### src/rtl/rank_cmd_arbiter.sv
// rank_cmd_arbiter
// Grants the shared CMD bus to one of NUM_RANK rank controllers. A rank whose
// wait-age has hit AGE_LIMIT takes priority (lowest index first). Otherwise the
// rank with the deepest queue in the current channel mode wins, and depth ties
// rotate round-robin from the rank after the last one served. A switch to a
// different rank after an ack inserts TRTR dead cycles, then one IDLE
// arbitration cycle, before the new grant appears.
//
// Ports
//   clk, rst                   clock, synchronous active-high reset
//   ready_rd / ready_wr        per-rank read / write ready
//   fsm_wait                   per-rank "blocked on timing", masks readiness
//   rd_cnt / wr_cnt            packed per-rank queue depths, rank i at [i*CNT_W +: CNT_W]
//   write_mode                 1 = write mode (use ready_wr / wr_cnt)
//   grant_ack                  granted rank issued its command
//   grant                      one-hot CMD bus grant (registered)
//   grant_valid                OR of grant
//   rank_transition            one-cycle pulse when grant lands on a new rank
//   starve_grant               current grant came from the age rule
module rank_cmd_arbiter #(
    parameter int unsigned NUM_RANK  = 4,
    parameter int unsigned CNT_W     = 4,
    parameter int unsigned AGE_LIMIT = 15,
    parameter int unsigned TRTR      = 2
) (
    input  logic                      clk,
    input  logic                      rst,
    input  logic [NUM_RANK-1:0]       ready_rd,
    input  logic [NUM_RANK-1:0]       ready_wr,
    input  logic [NUM_RANK-1:0]       fsm_wait,
    input  logic [NUM_RANK*CNT_W-1:0] rd_cnt,
    input  logic [NUM_RANK*CNT_W-1:0] wr_cnt,
    input  logic                      write_mode,
    input  logic                      grant_ack,
    output logic [NUM_RANK-1:0]       grant,
    output logic                      grant_valid,
    output logic                      rank_transition,
    output logic                      starve_grant
);

    localparam int unsigned RW = (NUM_RANK > 1) ? $clog2(NUM_RANK) : 1;
    localparam logic [CNT_W-1:0] AGE_MAX  = '1;
    localparam logic [CNT_W-1:0] AGE_LIM  = CNT_W'(AGE_LIMIT);
    localparam logic [RW-1:0]    LAST_RST = RW'(NUM_RANK - 1);
    localparam logic [3:0]       TRTR_V   = 4'(TRTR);

    typedef enum logic [1:0] {StIdle, StGrant, StTurn} state_e;

    state_e                state_q, state_d;
    logic [NUM_RANK-1:0]   grant_q, grant_d;
    logic                  starve_q, starve_d;
    logic                  trans_q, trans_d;
    logic [RW-1:0]         last_q, last_d;
    logic [3:0]            cnt_q, cnt_d;
    logic                  mode_q, mode_d;   // channel mode the current grant was made in
    logic                  seen_q, seen_d;   // a grant has been made since reset
    logic [CNT_W-1:0]      age_q [NUM_RANK];
    logic [CNT_W-1:0]      age_d [NUM_RANK];

    logic [NUM_RANK-1:0]   avail;
    logic [CNT_W-1:0]      depth [NUM_RANK];
    logic                  win_valid;
    logic                  win_starve;
    logic [RW-1:0]         win_idx;
    logic [CNT_W-1:0]      best_depth;
    logic [RW-1:0]         rr;
    int                    rr_sum;
    logic [RW-1:0]         gidx;
    logic                  load;
    logic                  ack_clr;

    // Eligibility and per-rank depth in the current mode.
    always_comb begin
        avail = (write_mode ? ready_wr : ready_rd) & ~fsm_wait;
        for (int i = 0; i < int'(NUM_RANK); i++) begin
            depth[i] = write_mode ? wr_cnt[i*CNT_W +: CNT_W] : rd_cnt[i*CNT_W +: CNT_W];
        end
    end

    // Winner: starved ranks first, else deepest queue with round-robin tie-break.
    always_comb begin
        win_valid  = |avail;
        win_starve = 1'b0;
        win_idx    = '0;
        best_depth = '0;
        rr_sum     = 0;
        rr         = '0;
        for (int i = int'(NUM_RANK) - 1; i >= 0; i--) begin
            if (avail[i] && (age_q[i] >= AGE_LIM)) begin
                win_starve = 1'b1;
                win_idx    = RW'(i);
            end
        end
        if (!win_starve) begin
            // Strict '>' keeps the first rank in rotation order on a tie.
            for (int k = 0; k < int'(NUM_RANK); k++) begin
                rr_sum = int'(last_q) + 1 + k;
                if (rr_sum >= int'(NUM_RANK)) begin
                    rr_sum = rr_sum - int'(NUM_RANK);
                end
                rr = RW'(rr_sum);
                if (avail[rr] && ((k == 0) || !(|(avail & rotated_mask(k))) ||
                                  (depth[rr] > best_depth))) begin
                    win_idx    = rr;
                    best_depth = depth[rr];
                end
            end
        end
    end

    // Mask of ranks visited before step k of the rotation; a rank at step k is
    // taken unconditionally when none of the earlier ones was eligible.
    function automatic logic [NUM_RANK-1:0] rotated_mask(input int k);
        logic [NUM_RANK-1:0] m;
        int                  idx;
        m = '0;
        for (int j = 0; j < int'(NUM_RANK); j++) begin
            idx = int'(last_q) + 1 + j;
            if (idx >= int'(NUM_RANK)) begin
                idx = idx - int'(NUM_RANK);
            end
            if (j < k) begin
                m[idx] = 1'b1;
            end
        end
        return m;
    endfunction

    always_comb begin
        gidx = '0;
        for (int i = 0; i < int'(NUM_RANK); i++) begin
            if (grant_q[i]) begin
                gidx = RW'(i);
            end
        end
    end

    // Next-state logic.
    always_comb begin
        state_d  = state_q;
        grant_d  = grant_q;
        starve_d = starve_q;
        trans_d  = 1'b0;
        last_d   = last_q;
        cnt_d    = cnt_q;
        mode_d   = mode_q;
        seen_d   = seen_q;
        load     = 1'b0;
        ack_clr  = 1'b0;

        case (state_q)
            StIdle: begin
                if (win_valid) begin
                    load = 1'b1;
                end
            end
            StGrant: begin
                if (grant_ack) begin
                    last_d  = gidx;
                    ack_clr = 1'b1;
                    if (!win_valid) begin
                        grant_d  = '0;
                        starve_d = 1'b0;
                        state_d  = StIdle;
                    end else if (win_idx != gidx) begin
                        if (TRTR_V != 4'd0) begin
                            grant_d  = '0;
                            starve_d = 1'b0;
                            cnt_d    = TRTR_V;
                            state_d  = StTurn;
                        end else begin
                            load = 1'b1;
                        end
                    end
                end else if (!(|(grant_q & avail)) || (write_mode != mode_q)) begin
                    grant_d  = '0;
                    starve_d = 1'b0;
                    state_d  = StIdle;
                end
            end
            StTurn: begin
                if (cnt_q <= 4'd1) begin
                    cnt_d   = '0;
                    state_d = StIdle;
                end else begin
                    cnt_d = cnt_q - 4'd1;
                end
            end
            default: begin
                grant_d = '0;
                state_d = StIdle;
            end
        endcase

        if (load) begin
            grant_d  = NUM_RANK'(1) << win_idx;
            starve_d = win_starve;
            mode_d   = write_mode;
            trans_d  = seen_q && (win_idx != last_d);
            seen_d   = 1'b1;
            state_d  = StGrant;
        end

        for (int i = 0; i < int'(NUM_RANK); i++) begin
            age_d[i] = age_q[i];
            if (ack_clr && grant_q[i]) begin
                age_d[i] = '0;
            end else if (avail[i] && !grant_q[i] && (age_q[i] != AGE_MAX)) begin
                age_d[i] = age_q[i] + 1'b1;
            end
        end
    end

    always_ff @(posedge clk) begin
        if (rst) begin
            state_q  <= StIdle;
            grant_q  <= '0;
            starve_q <= 1'b0;
            trans_q  <= 1'b0;
            last_q   <= LAST_RST;
            cnt_q    <= '0;
            mode_q   <= 1'b0;
            seen_q   <= 1'b0;
            for (int i = 0; i < int'(NUM_RANK); i++) begin
                age_q[i] <= '0;
            end
        end else begin
            state_q  <= state_d;
            grant_q  <= grant_d;
            starve_q <= starve_d;
            trans_q  <= trans_d;
            last_q   <= last_d;
            cnt_q    <= cnt_d;
            mode_q   <= mode_d;
            seen_q   <= seen_d;
            for (int i = 0; i < int'(NUM_RANK); i++) begin
                age_q[i] <= age_d[i];
            end
        end
    end

    // Outputs.
    always_comb begin
        grant           = grant_q;
        grant_valid     = |grant_q;
        rank_transition = trans_q;
        starve_grant    = starve_q;
    end

endmodule

### config.mk
export PLATFORM = asap7
export DESIGN_NAME = rank_cmd_arbiter
export DESIGN_NICKNAME = d
export VERILOG_FILES = /design/src/rtl/rank_cmd_arbiter.sv
export SDC_FILE = /design/constraint.sdc
export NUM_CORES = 1
export LEC_CHECK = 0
export ABC_AREA = 1
export BUFFER_PORTS_ARGS = -buffer_cell BUFx2_ASAP7_75t_R
export CAP_MARGIN = 30
export CELL_PAD_IN_SITES_DETAIL_PLACEMENT = 0
export CELL_PAD_IN_SITES_GLOBAL_PLACEMENT = 1
export CORE_MARGIN = 1.5
export CORE_UTILIZATION = 42
export CORNER = BC
export CTS_CLUSTER_DIAMETER = 10
export CTS_CLUSTER_SIZE = 16
export DETAILED_ROUTE_END_ITERATION = 8
export GPL_TIMING_DRIVEN = 0
export PLACE_DENSITY_LB_ADDON = 0.1
export SLEW_MARGIN = 10
export SYNTH_ARGS = -nofsm -noshare
export SYNTH_HDL_FRONTEND = slang
export SYNTH_SLANG_ARGS = --single-unit
### constraint.sdc
# times in ps, capacitances in fF
create_clock -name clk -period 553 [get_ports clk]
set_input_delay 110.6 -clock clk [delete_from_list [all_inputs] [get_ports clk]]
set_output_delay 110.6 -clock clk [all_outputs]
set_load 1 [all_outputs]
# Word level (Yosys, flattened, before mapping)
# Memory sizes are Yosys's and may differ from the RTL's.
# Cells that the tools add are included.
[word_totals]
register_bits = 16
ram_bits = 16
in_bits = 48
out_inout_bits = 7
word_cells = 248
memories = 1
[op_classes]
addsub = 13
magnitude_cmp = 26
eq_ne = 21
shift = 1
n_mux = 106
bitwise_logic = 18
n_reduce_logical = 53
[memory_table]
columns = ["memory", "words", "word_bits", "rd", "rd_ports_with_merged_regs", "wr", "line", "text"]
rows = [
  ["age_q", 4, 4, 4, 0, 4, "57", "logic [CNT_W-1:0] age_q [NUM_RANK];"],
]
[ops]
columns = ["cell", "count"]
rows = [
  ["$mux W32", 6],
  ["$mux W4", 40],
  ["$ge A32 B1 Y1 const B", 3],
  ["$ge A32 B4 Y1 const B", 3],
  ["$lt A32 B4 Y1 const B", 3],
  ["$sub A32 B4 Y32 const B", 3],
  ["$mux W2", 20],
  ["$add A32 B2 Y32 const B", 1],
  ["$add A32 B3 Y32 const B", 1],
  ["$bmux W4 S2", 4],
  ["$mux W1", 26],
  ["$ne A4 B4 Y1 const B", 6],
  ["$reduce_or A4 Y1", 6],
  ["$logic_and A1 B1 Y1", 23],
  ["$and A4 B4 Y4", 5],
  ["$add A4 B1 Y4 const B", 4],
  ["$ge A4 B4 Y1 const B", 4],
  ["$pmux W4 S2", 2],
  ["$ge A3 B3 Y1 const B", 4],
  ["$gt A4 B4 Y1", 3],
  ["$lt A2 B3 Y1 const B", 4],
  ["$not A2 Y3", 4],
  ["$reduce_and A4 Y1", 3],
  ["$ne A2 B2 Y1 const B", 5],
  ["29 further kinds", 55],
]

# Depth between registers and ports, before layout
# Gate-level depths: netlist of run 1.
[logic_depth]
ltp_word = 35
depth_mapped = 31
ltp_nobuf = 28

# Worst setup path before layout of run 1
# No wires, ideal clock.
[synth_timing]
path_type = "input-to-reg"
startpoint = "in write_mode"
endpoint = "reg state_q[0]"
setup_time_ps = 15.1
arrival_ps = 540.1
required_time_ps = 537.9
setup_slack_ps = -2.2
stages = 27
path_buffers = 2
cell_sequence = "BUFx6f OAI21x1 NOR2x2 NAND2x1 AOI21x1 OAI21x1 NAND2x1 INVx2 NOR2x2 OAI21x1 BUFx6f NAND3x1 AOI21x1 NOR2x1 NAND2x1 AOI21x1 NAND2x1 AOI21x1 NOR2x2 NOR2x2 OAI21x1 AOI21x1 AOI21x1 XOR2x1 OAI21x1 OAI21x1 OA21x2"
[synth_via]
elab_chain_cells = 24
elab_cells_between_ends = 85
cone_classes = "3 x order compare; 6 x eq/ne; 50 x mux; 5 x bitwise; 21 x reduce/logical"
[synth_rtl]
columns = ["element", "line", "text"]
rows = [
  ["start: declaration", "33", "input logic write_mode,"],
  ["$mux W4, on equally long branches", "76, 74", ""],
  ["$bmux W4 S2 / $and A4 B4 Y4 (equally long branches)", "105, 74", ""],
  ["$mux W4 (not written as such) / $bmux W1 S2 (equally long branches)", "105, 102", ""],
  ["$mux W4 (not written as such) / $mux W1 (equally long branches)", "105, 102", ""],
  ["$mux W4", "102", "if (avail[rr] && ((k == 0) || !(|(avail & rotated_mask(k))) ||"],
  ["$mux W4", "94", "if (!win_starve) begin"],
  ["$gt A4 B4 Y1", "103", "(depth[rr] > best_depth))) begin"],
  ["$logic_or A1 B1 Y1", "102", ""],
  ["[... 8 more ...]", "-", ""],
  ["$gt A4 B4 Y1", "103", ""],
  ["$logic_or A1 B1 Y1", "102", ""],
  ["$logic_and A1 B1 Y1", "102", ""],
  ["$mux W2", "102", ""],
  ["$mux W2", "94", ""],
  ["$ne A2 B2 Y1", "165", "end else if (win_idx != gidx) begin"],
  ["$ne A5 B5 Y1 (no source line)", "-", ""],
  ["$reduce_and A4 Y1 (no source line)", "-", ""],
  ["end signal: assignment", "216", "state_q <= StIdle;"],
  ["end signal: assignment", "228", "state_q <= state_d;"],
  ["end: declaration", "49", "state_e state_q, state_d;"],
]
# Parallel ways exist; a longest one is shown, timed or not. The select of a mux whose other input is x is not followed.
# A chain may end at the register's enable or synchronous reset.

# Worst setup path after layout of run 1
[layout_timing]
startpoint = "in write_mode"
endpoint = "reg grant_q[2], in the netlist grant[2]"
[layout_via]
elab_chain_cells = 24
elab_cells_between_ends = 85
cone_classes = "3 x order compare; 5 x eq/ne; 1 x shift; 50 x mux; 5 x bitwise; 21 x reduce/logical"
[layout_rtl]
columns = ["element", "line", "text"]
rows = [
  ["$mux W4, on equally long branches", "76, 74", ""],
  ["$bmux W4 S2 / $and A4 B4 Y4 (equally long branches)", "105, 74", ""],
  ["$mux W4 (not written as such) / $bmux W1 S2 (equally long branches)", "105, 102", ""],
  ["$mux W4 (not written as such) / $mux W1 (equally long branches)", "105, 102", ""],
  ["$mux W4", "102", ""],
  ["$mux W4", "94", ""],
  ["$gt A4 B4 Y1", "103", ""],
  ["$logic_or A1 B1 Y1", "102", ""],
  ["[... 8 more ...]", "-", ""],
  ["$gt A4 B4 Y1", "103", ""],
  ["$logic_or A1 B1 Y1", "102", ""],
  ["$logic_and A1 B1 Y1", "102", ""],
  ["$mux W2", "102", ""],
  ["$mux W2", "94", ""],
  ["$ne A2 B2 Y1", "165", ""],
  ["$ne A5 B5 Y1 (no source line)", "-", ""],
  ["$reduce_and A3 Y1 (no source line)", "-", ""],
  ["end signal: assignment", "229", "grant_q <= grant_d;"],
  ["end: declaration", "50", "logic [NUM_RANK-1:0] grant_q, grant_d;"],
]
# Parallel ways exist; a longest one is shown, timed or not. The select of a mux whose other input is x is not followed.

==> impl_metrics.ini, run 1 <==
[floorplanning]
start_util = 0.434
dieArea_sq_um = 232
die_w_microns = 15.2
std_cell_rows = 44
coreArea_sq_um = 145
fp.dieH_microns = 15.2
pin_count = 55

[worst_setup_path]
cp.arrival_ps = 562
cp-end-kind = flip-flop
path_depth = 30
worstPathMaxFanout = 10
crit_family = simple AND/OR/NAND/NOR gates
critPathSlowestCell = OAI21x1
timing.critical_path.buf_inv = 6
path_class = in2reg
crit_required_ps = 583
critical-path-max-stage-delay_ps = 25
critPathLaunchType = primary input
crit_top_cell = OAI21x1
ff2ff_path_depth = 28

[sta]
fin_crit_sh = 0.962
finClkSkew_ps = 2.26
maxSlewHeadroom = 0.826
rsz0062_at_grt = false
timing.fmax_mhz = 1880
fin_hold_ws_ps = 45.1
period_needed_ps = 532
setup_viol = 0
final_hold_viol_count = 0
setup_ws_ps = 21.1
timing.setup.tns_ps = 0
tightest_slew_ps = 55.7
final_max_slew_viol_count = 0

[finish]
syn2layout_area_growth_pct = 15.6
diodes = 0
postLayoutCoreUtil = 0.502
drive_above_1_share = 0.308
final_nets = 724
layout.cells.non_filler = 764
final_area_sq_um = 72.7

[min_path]
hp-class = reg2reg
hold_depth = 2

[clock_network]
postCtsHoldBufs = 0
numCtsBuffers = 5
path_clk_slew_ps = 15
htreeDepth = 2
clock-root-buffer = BUFx4
cts_tree = done
clk_path_buf_depth = 2
insertion_delay_ps = 41
cts.sink_count = 32

[power]
powerDensity_nw_per_um2 = 8190
irDropWorstVdd_mv = 1.77
cellLeakagePower_nw = 47.4
finalPower_uw = 596

[synthesis]
yosys.area.top_type = DFFHQNx1
synth_seq_area_share = 0.148
async_flop_share = 0
ys_seq_elements = 32
yosysWarnings = 1
synth-simple-area-share = 0.414
synth_comb_area_leader = simple AND/OR/NAND/NOR gates
syn_nets = 640
synth.distinct_cells = 37
yosys.area_share.adder = 0
synth_compound_area_frac = 0.320
ys.flop_type = DFFHQNx1
yosys.area.top_type_share = 0.148
synthCells = 592
yosys.area_share.xor_xnor = 0.0130
syn_avg_cell_area_sq_um = 0.106
syn-cell-area_sq_um = 62.9
synth.area.top_cells = DFFHQNx1, NAND2x1, OAI21x1, AOI21x1, NOR2x1

[place]
io_buffer_count = 53
dp.cells = 733
place_worst_setup_slack_ps = -69.5
dpl_cell_area_sq_um = 69.3
dpl.hpwl_microns = 1150
gp_congestion = 0.561

[routing]
vias = 5020
wire_per_inst_microns = 1.80
viasPerCell = 6.57
drt-total-wl_microns = 1370
final_antenna_net_count = 0
drt_iter0_markers = 53
drc_errors = 0
first_pass_iters = 2

[grt]
grtUsageTotal = 0.0722
first_global_vias = 4653
grt_pass1_wl_microns = 2200
grt_overflow = 0
grt_max_degree = 11

[job]
maxCapViolations = 0

[outcome]
outcome = finished clean
-- cells by family (layout without fill, tap and decap cells) --
family | count (synthesis) | in the layout
flops | 32 | 32
simple gates | 263 | 263
xor+xnor | 5 | 5
compound gates | 180 | 180
buf+inv | 112 | 196
-- sequential cells by signal (all words and copies together) (netlist names) --
| name | cells |
|---|---|
| age_q | 16 |
| rank_transition | 1 |
| seen_q | 1 |
| starve_grant | 1 |
| last_q | 2 |
| state_q | 2 |
| mode_q | 1 |
| grant | 4 |
| cnt_q | 4 |
-- worst paths after layout --
path               from  endpoint  slack [ps]
min              seen_q    seen_q          45
min reg2reg      seen_q    seen_q          45
max reg2reg   last_q[0]  grant[2]          50
max          write_mode  grant[2]          21
-- final cells by class --
class	instances	area, sq um
buffer	20	2.29
multi-input combinational	448	47.3
clock buffer	7	0.816
sequential	32	9.33
inverter	92	4.33
tap	88	2.57
timing repair buffer	77	6.08
fill	857	72.2
-- what timing repair did --
| action | in CTS | in global routing |
|---|---|---|
| cloned | 0 | 2 |
| setup buffers | 8 | 14 |
| setup endpoints to repair | 10 | 9 |
| pin swaps | 5 | 17 |
| gates resized for setup | 1 | 10 |
-- report_power, final --
part           total (mW)  leakage (nW)  switching, mW  internal [mW]
sequential          0.109          5.16        0.00781          0.101
combinational       0.421          41.5          0.252          0.169
clock              0.0657         0.652         0.0296         0.0361
total               0.596          47.4          0.289          0.306
-- synthesized netlist by cell type (all sizes together) (4+ instances only) --
master	count
NAND2	99
INV	92
NOR2	65
OAI21	63
AOI21	57
DFFHQN	32
AND3	30
AND2	27
AO21	27
BUF	20
OA21	20
NAND3	15
OR2	10
NOR3	9
OA211	6
AO22	4
-- layer usage --
| metal | GRT usage | part of all wire | wire (microns) | vias up |
|---|---|---|---|---|
| M1 | - | - | - | 2087 |
| M2 | 0.186 | 0.46 | 632 | 2715 |
| M3 | 0.130 | 0.45 | 615 | 182 |
| M4 | 0.0214 | 0.066 | 91 | 36 |
| M5 | 0.0131 | 0.025 | 35 | 0 |
| M6 | 0 | 0 | 0 | 0 |
| M7 | 0 | 0 | 0 | - |
-- cells in the final DEF, fill, tap and decap left out, types with 10 or more instances in the layout --
cell	instances
AND2x2	27
OR2x2	10
NOR2x1	56
AOI21x1	57
OAI21x1	63
BUFx3	26
INVx1	79
OA21x2	20
DFFHQNx1	32
AO21x1	26
NAND3x1	12
BUFx6f	10
NAND2x1	88
AND3x1	30
BUFx2	61
NAND2x2	11
-- tightest hold or removal path: stages (launching register included) --
cell and delay, ps:
DFFHQNx1 36, INVx1 7, AO21x1 15
Note: power is estimated with default switching activity, not from simulation.
==> inputs of run 2 (changes only) <==
--- a/config.mk
+++ b/config.mk
@@ -10,7 +10,6 @@
 export CAP_MARGIN = 30
 export CELL_PAD_IN_SITES_DETAIL_PLACEMENT = 0
 export CELL_PAD_IN_SITES_GLOBAL_PLACEMENT = 1
-export CORE_MARGIN = 1.5
 export CORE_UTILIZATION = 42
 export CORNER = BC
 export CTS_CLUSTER_DIAMETER = 10
@@ -18,6 +17,7 @@
 export DETAILED_ROUTE_END_ITERATION = 8
 export GPL_TIMING_DRIVEN = 0
 export PLACE_DENSITY_LB_ADDON = 0.1
+export REMOVE_ABC_BUFFERS = 1
 export SLEW_MARGIN = 10
 export SYNTH_ARGS = -nofsm -noshare
 export SYNTH_HDL_FRONTEND = slang
==> run 2 against run 1 <==
  * Sequential share of layout area shrank 0.29 points
  * Hold slack gained 0.17 ps
  * Non-clock buffer count grew 11
  * First-iteration DRC count grew 23%
  * Cell count grew 1.7%
  * Core utilization grew 0.19 points
  * Critical path type unchanged
  * Highest routed layer unchanged
==> impl_metrics.ini, run 2 (same netlist as run 1, synthesis figures left out) <==
[min_path]
hp-class = reg2reg

[grt]
grtUsageTotal = 0.0827
grt_overflow = 0
grt_pass1_wl_microns = 2160
first_global_vias = 4795
grt_max_degree = 41

[outcome]
outcome = finished clean

[sta]
tightest_slew_ps = 102
timing.fmax_mhz = 1860
finClkSkew_ps = 1.89
final_max_slew_viol_count = 0
period_needed_ps = 538
timing.setup.tns_ps = 0
final_hold_viol_count = 0
maxSlewHeadroom = 0.683
fin_crit_sh = 0.973
setup_ws_ps = 14.7
setup_viol = 0

[worst_setup_path]
path_class = in2reg
critPathSlowestCell = AND3x1
cp-end-kind = flip-flop
crit_top_cell = OAI21x1
critical-path-max-stage-delay_ps = 23
critPathLaunchType = primary input
worstPathMaxFanout = 10
crit_required_ps = 591
cp.arrival_ps = 577

[power]
powerDensity_nw_per_um2 = 8240
cellLeakagePower_nw = 49.8
irDropWorstVdd_mv = 1.91
switching_share = 0.476
combPwrFrac = 0.714
switchingPower_uw = 293
power.internal_uw = 322
p_clk_frac = 0.106
p_seq_frac = 0.179

[routing]
first_pass_iters = 3
wire_per_inst_microns = 1.75
drc_errors = 0
drt-total-wl_microns = 1360
final_antenna_net_count = 0
wl_m4_microns = 62
drt_iter0_markers = 65
wl_m2_microns = 526
routed-wl-m3_microns = 742
viasPerCell = 6.44
vias = 5001

[finish]
nFillCells = 871
syn2layout_area_growth_pct = 18.7
largest-register = age_q
largest_reg_flops = 16
final_nets = 735
multi_input_area_sq_um = 47.2
drive_above_1_share = 0.322
layout_commonest_cell = NAND2x1
postLayoutCoreUtil = 0.504
layout.cells.non_filler = 777
diodes = 0
seqCellArea_sq_um = 9.36
final_area_sq_um = 74.7
final_cell_mix = NAND2x1, INVx1, OAI21x1

[floorplanning]
start_util = 0.424
pin_count = 55
dieArea_sq_um = 203
fp.dieH_microns = 14.2
std_cell_rows = 45
coreArea_sq_um = 148
die_w_microns = 14.2

[clock_network]
cts.sink_count = 32
clock-root-buffer = BUFx4
insertion_delay_ps = 41
clk_path_buf_depth = 2
htreeDepth = 2
numCtsBuffers = 5
postCtsHoldBufs = 0
path_clk_slew_ps = 15
cts_tree = done

[place]
dp.cells = 718
io_buffer_count = 54
dpl_cell_area_sq_um = 67.5
place_worst_setup_slack_ps = -240
dpl.hpwl_microns = 1070
gp_congestion = 0.546

[job]
maxCapViolations = 0
run 2: changes by cell type in the layout (fill, tap and decap cells not counted), sizes merged:
| cell | previous run | this run |
|---|---|---|
| BUF | 104 | 115 |
run 2: worst max-delay path, delay by kind of cell:
family | cells | cell delay (ps)
buf+inv | 7 | 100
simple gates | 13 | 177
compound gates | 11 | 167
run 2: metal layers:
layer,global-route usage,share of wire,vias to the layer above
M7,0,0,-
M6,0,0,0
M5,0.0156,0.021,0
M4,0.0140,0.046,32
M3,0.189,0.55,138
M2,0.176,0.39,2722
M1,-,-,2109
run 2: power by group through the flow:
stage / logic, mW / registers [mW] / clock network (mW)
2_1_floorplan: 0.325 / 0.116 / 0
3_3_place_gp: 0.372 / 0.118 / 0
3_5_place_dp: 0.378 / 0.114 / 0
4_1_cts: 0.418 / 0.111 / 0.0670
5_1_grt: 0.460 / 0.111 / 0.0693
6_report: 0.439 / 0.110 / 0.0655
run 2: path summary, 6_finish.rpt:
check                            startpoint          end  slack [ps]  depth (start not counted)
worst max-delay path             write_mode     grant[1]          15                         31
worst min-delay path            age_q[2][1]  age_q[2][1]          45                          2
worst max register to register    last_q[0]     grant[1]          24                         30
worst min register to register  age_q[2][1]  age_q[2][1]          45                          2
run 2: area by class of cell:
class | instances | area share
Tap cell | 90 | 0.0351
Clock buffer | 7 | 0.0109
Sequential cell | 32 | 0.125
Multi-Input combinational cell | 448 | 0.632
Inverter | 92 | 0.0594
Timing Repair Buffer | 108 | 0.137
run 2: per-stage QoR:
stage	hold WS [ps]	power, mW
floorplan	43.0	0.440
global placement	44.1	0.490
detailed placement	44.3	0.493
CTS	45.0	0.597
global route	46.5	0.640
finish	45.3	0.615
run 2: repair_timing:
| item | in CTS | in global routing |
|---|---|---|
| cloned | 0 | 2 |
| pin swaps | 16 | 40 |
| setup buffers | 33 | 17 |
| resized for setup | 21 | 13 |
| endpoints found under the setup margin | 12 | 11 |
==> inputs of run 3 (changes only) <==
--- a/config.mk
+++ b/config.mk
@@ -5,12 +5,12 @@
 export SDC_FILE = /design/constraint.sdc
 export NUM_CORES = 1
 export LEC_CHECK = 0
-export ABC_AREA = 1
+export ABC_AREA = 0
 export BUFFER_PORTS_ARGS = -buffer_cell BUFx2_ASAP7_75t_R
 export CAP_MARGIN = 30
 export CELL_PAD_IN_SITES_DETAIL_PLACEMENT = 0
 export CELL_PAD_IN_SITES_GLOBAL_PLACEMENT = 1
-export CORE_UTILIZATION = 42
+export CORE_UTILIZATION = 41
 export CORNER = BC
 export CTS_CLUSTER_DIAMETER = 10
 export CTS_CLUSTER_SIZE = 16
@@ -22,3 +22,4 @@
 export SYNTH_ARGS = -nofsm -noshare
 export SYNTH_HDL_FRONTEND = slang
 export SYNTH_SLANG_ARGS = --single-unit
+export TNS_END_PERCENT = 1
==> run 3 against run 2 <==
  * Sequential share of layout area increased by 2.7 points
  * Register-to-register slack worse by 9.7 ps
  * Global-route usage increased by 0.29 points
  * Via count is 11% lower
==> impl_metrics.ini, run 3 <==
[outcome]
outcome = finished clean

[finish]
syn2layout_area_growth_pct = 13.5
diodes = 0
postLayoutCoreUtil = 0.473
multi_input_area_sq_um = 40.6
final_nets = 581
nFillCells = 723
layout.cells.non_filler = 618
final_cell_mix = BUFx2, INVx1, AND2x2
drive_above_1_share = 0.434
largest-register = age_q
seqCellArea_sq_um = 9.39
layout_commonest_cell = BUFx2
largest_reg_flops = 16

[sta]
maxSlewHeadroom = 0.771
timing.fmax_mhz = 1840
setup_viol = 0
fin_crit_sh = 0.984
tightest_slew_ps = 73.3
period_needed_ps = 544
final_hold_viol_count = 0
rsz0062_at_grt = false
finClkSkew_ps = 2.72
final_max_slew_viol_count = 0

[worst_setup_path]
cp-end-kind = flip-flop
path_class = in2reg
worstPathMaxFanout = 38
cp.arrival_ps = 578
critPathLaunchType = primary input
crit_required_ps = 586

[power]
p_clk_frac = 0.140
p_seq_frac = 0.225
switching_share = 0.408
combPwrFrac = 0.635
cellLeakagePower_nw = 38.5
switchingPower_uw = 200
power.internal_uw = 291
powerDensity_nw_per_um2 = 7990
irDropWorstVdd_mv = 2.53

[routing]
viasPerCell = 7.22
final_antenna_net_count = 0
first_pass_iters = 4
drt_iter0_markers = 124
drc_errors = 0
vias = 4461
drt-total-wl_microns = 1250
wire_per_inst_microns = 2.02

[grt]
grt_pass1_wl_microns = 2000
grtUsageTotal = 0.0857
grt_max_degree = 39
first_global_vias = 4316
grt_overflow = 0

[clock_network]
path_clk_slew_ps = 16
clk_path_buf_depth = 2
clock-root-buffer = BUFx4
insertion_delay_ps = 42
cts_tree = done
numCtsBuffers = 5
htreeDepth = 2
cts.sink_count = 32

[synthesis]
syn_avg_cell_area_sq_um = 0.114
ys_seq_elements = 32
synthCells = 475
yosys.area.top_type_share = 0.172
yosys.area.top_type = DFFHQNx1
yosysWarnings = 1
synth_most_common_cell = INVx1
synth_seq_area_share = 0.172
synth.area.top_cells = DFFHQNx1, AND2x2, AO21x1, OA21x2, OA211x2
ys.flop_type = DFFHQNx1
synth.distinct_cells = 43
async_flop_share = 0
syn-cell-area_sq_um = 54.2
synth_commonest_cells = INVx1, AND2x2, AO21x1

[place]
io_buffer_count = 54
dp.cells = 593
dpl.hpwl_microns = 960
gp_congestion = 0.551

[min_path]
hp-class = reg2reg

[floorplanning]
coreArea_sq_um = 130
fp.dieH_microns = 13.5
pin_count = 55
std_cell_rows = 42
dieArea_sq_um = 182
die_w_microns = 13.5
start_util = 0.417

[job]
maxCapViolations = 0
-- run 3: path summary, 6_finish.rpt --
path | startpoint | endpoint | slack [ps] | cells past startpoint
worst max register to register | last_q[1] | grant[0] | 14 | 18
worst max-delay path | write_mode | grant[0] | 9 | 19
worst min-delay path | age_q[1][3] | age_q[1][3] | 38 | 1
worst min register to register | age_q[1][3] | age_q[1][3] | 38 | 1
-- run 3: cells by family after synthesis --
family,Yosys count,share of synthesized area
simple gates,172,0.286
fa+ha+maj,2,0.00485
xor+xnor,7,0.0207
flops,32,0.172
compound gates,189,0.433
buf+inv,73,0.0829
-- run 3: area by class of cell --
type	instances	share of cell area
clock buffers	7	0.0133
clock inverters	1	0.00119
inverters	53	0.0398
multi-input cells	370	0.660
flip-flops and latches	32	0.153
well taps	84	0.0398
repair buffers	70	0.0918
repair inverters	1	0.00142
-- run 3: metal layers --
metal | wire length, microns | vias up | track usage
M6 | 0 | 0 | 0
M1 | - | 1851 | -
M4 | 63 | 33 | 0.0166
M3 | 651 | 162 | 0.192
M5 | 42 | 0 | 0.0263
M2 | 489 | 2415 | 0.177
M7 | 0 | - | 0
-- run 3: timing repair --
action,in CTS,in global routing
pin swaps,0,6
setup buffers,9,7
gates cloned,1,0
hold buffers,0,0
setup endpoints to repair,12,9
gates resized for setup,16,6
-- run 3: per-stage QoR --
stage	setup TNS, ps	hold slack [ps]	setup WS, ps	cell area, sq um	total power, mW
after floorplan	-740	36.8	-75.1	52.0	0.365
after global placement	-1598	38.4	-148	58.4	0.406
after detailed placement	-1636	38.3	-151	58.4	0.408
after CTS	0	38.6	1.12	60.6	0.482
after global routing	0	39.1	1.17	61.5	0.510
final	0	38.3	8.75	61.5	0.491
-- run 3: worst max-delay path, stage by stage --
cell and delay (ps):
BUFx10 19, AND2x4 24, AO21x2 22, AO32x2 34
OAI21x1 21, OAI21x1 11, AO221x2 30, OA211x2 32
AOI21x1 17, OA222x2 30, AO21x2 24, AO211x2 27
AO211x2 26, AO31x2 18, OA31x2 23, XOR2x2 25
OR3x1 25, OAI21x1 16, AO33x2 25
-- run 3: power groups by stage --
stage / Sequential (mW) / Combinational [mW] / Clock (mW)
floorplan: 0.114 / 0.251 / 0
global placement: 0.116 / 0.290 / 0
detailed placement: 0.117 / 0.292 / 0
CTS: 0.110 / 0.302 / 0.0696
global route: 0.111 / 0.326 / 0.0723
finish: 0.110 / 0.312 / 0.0689
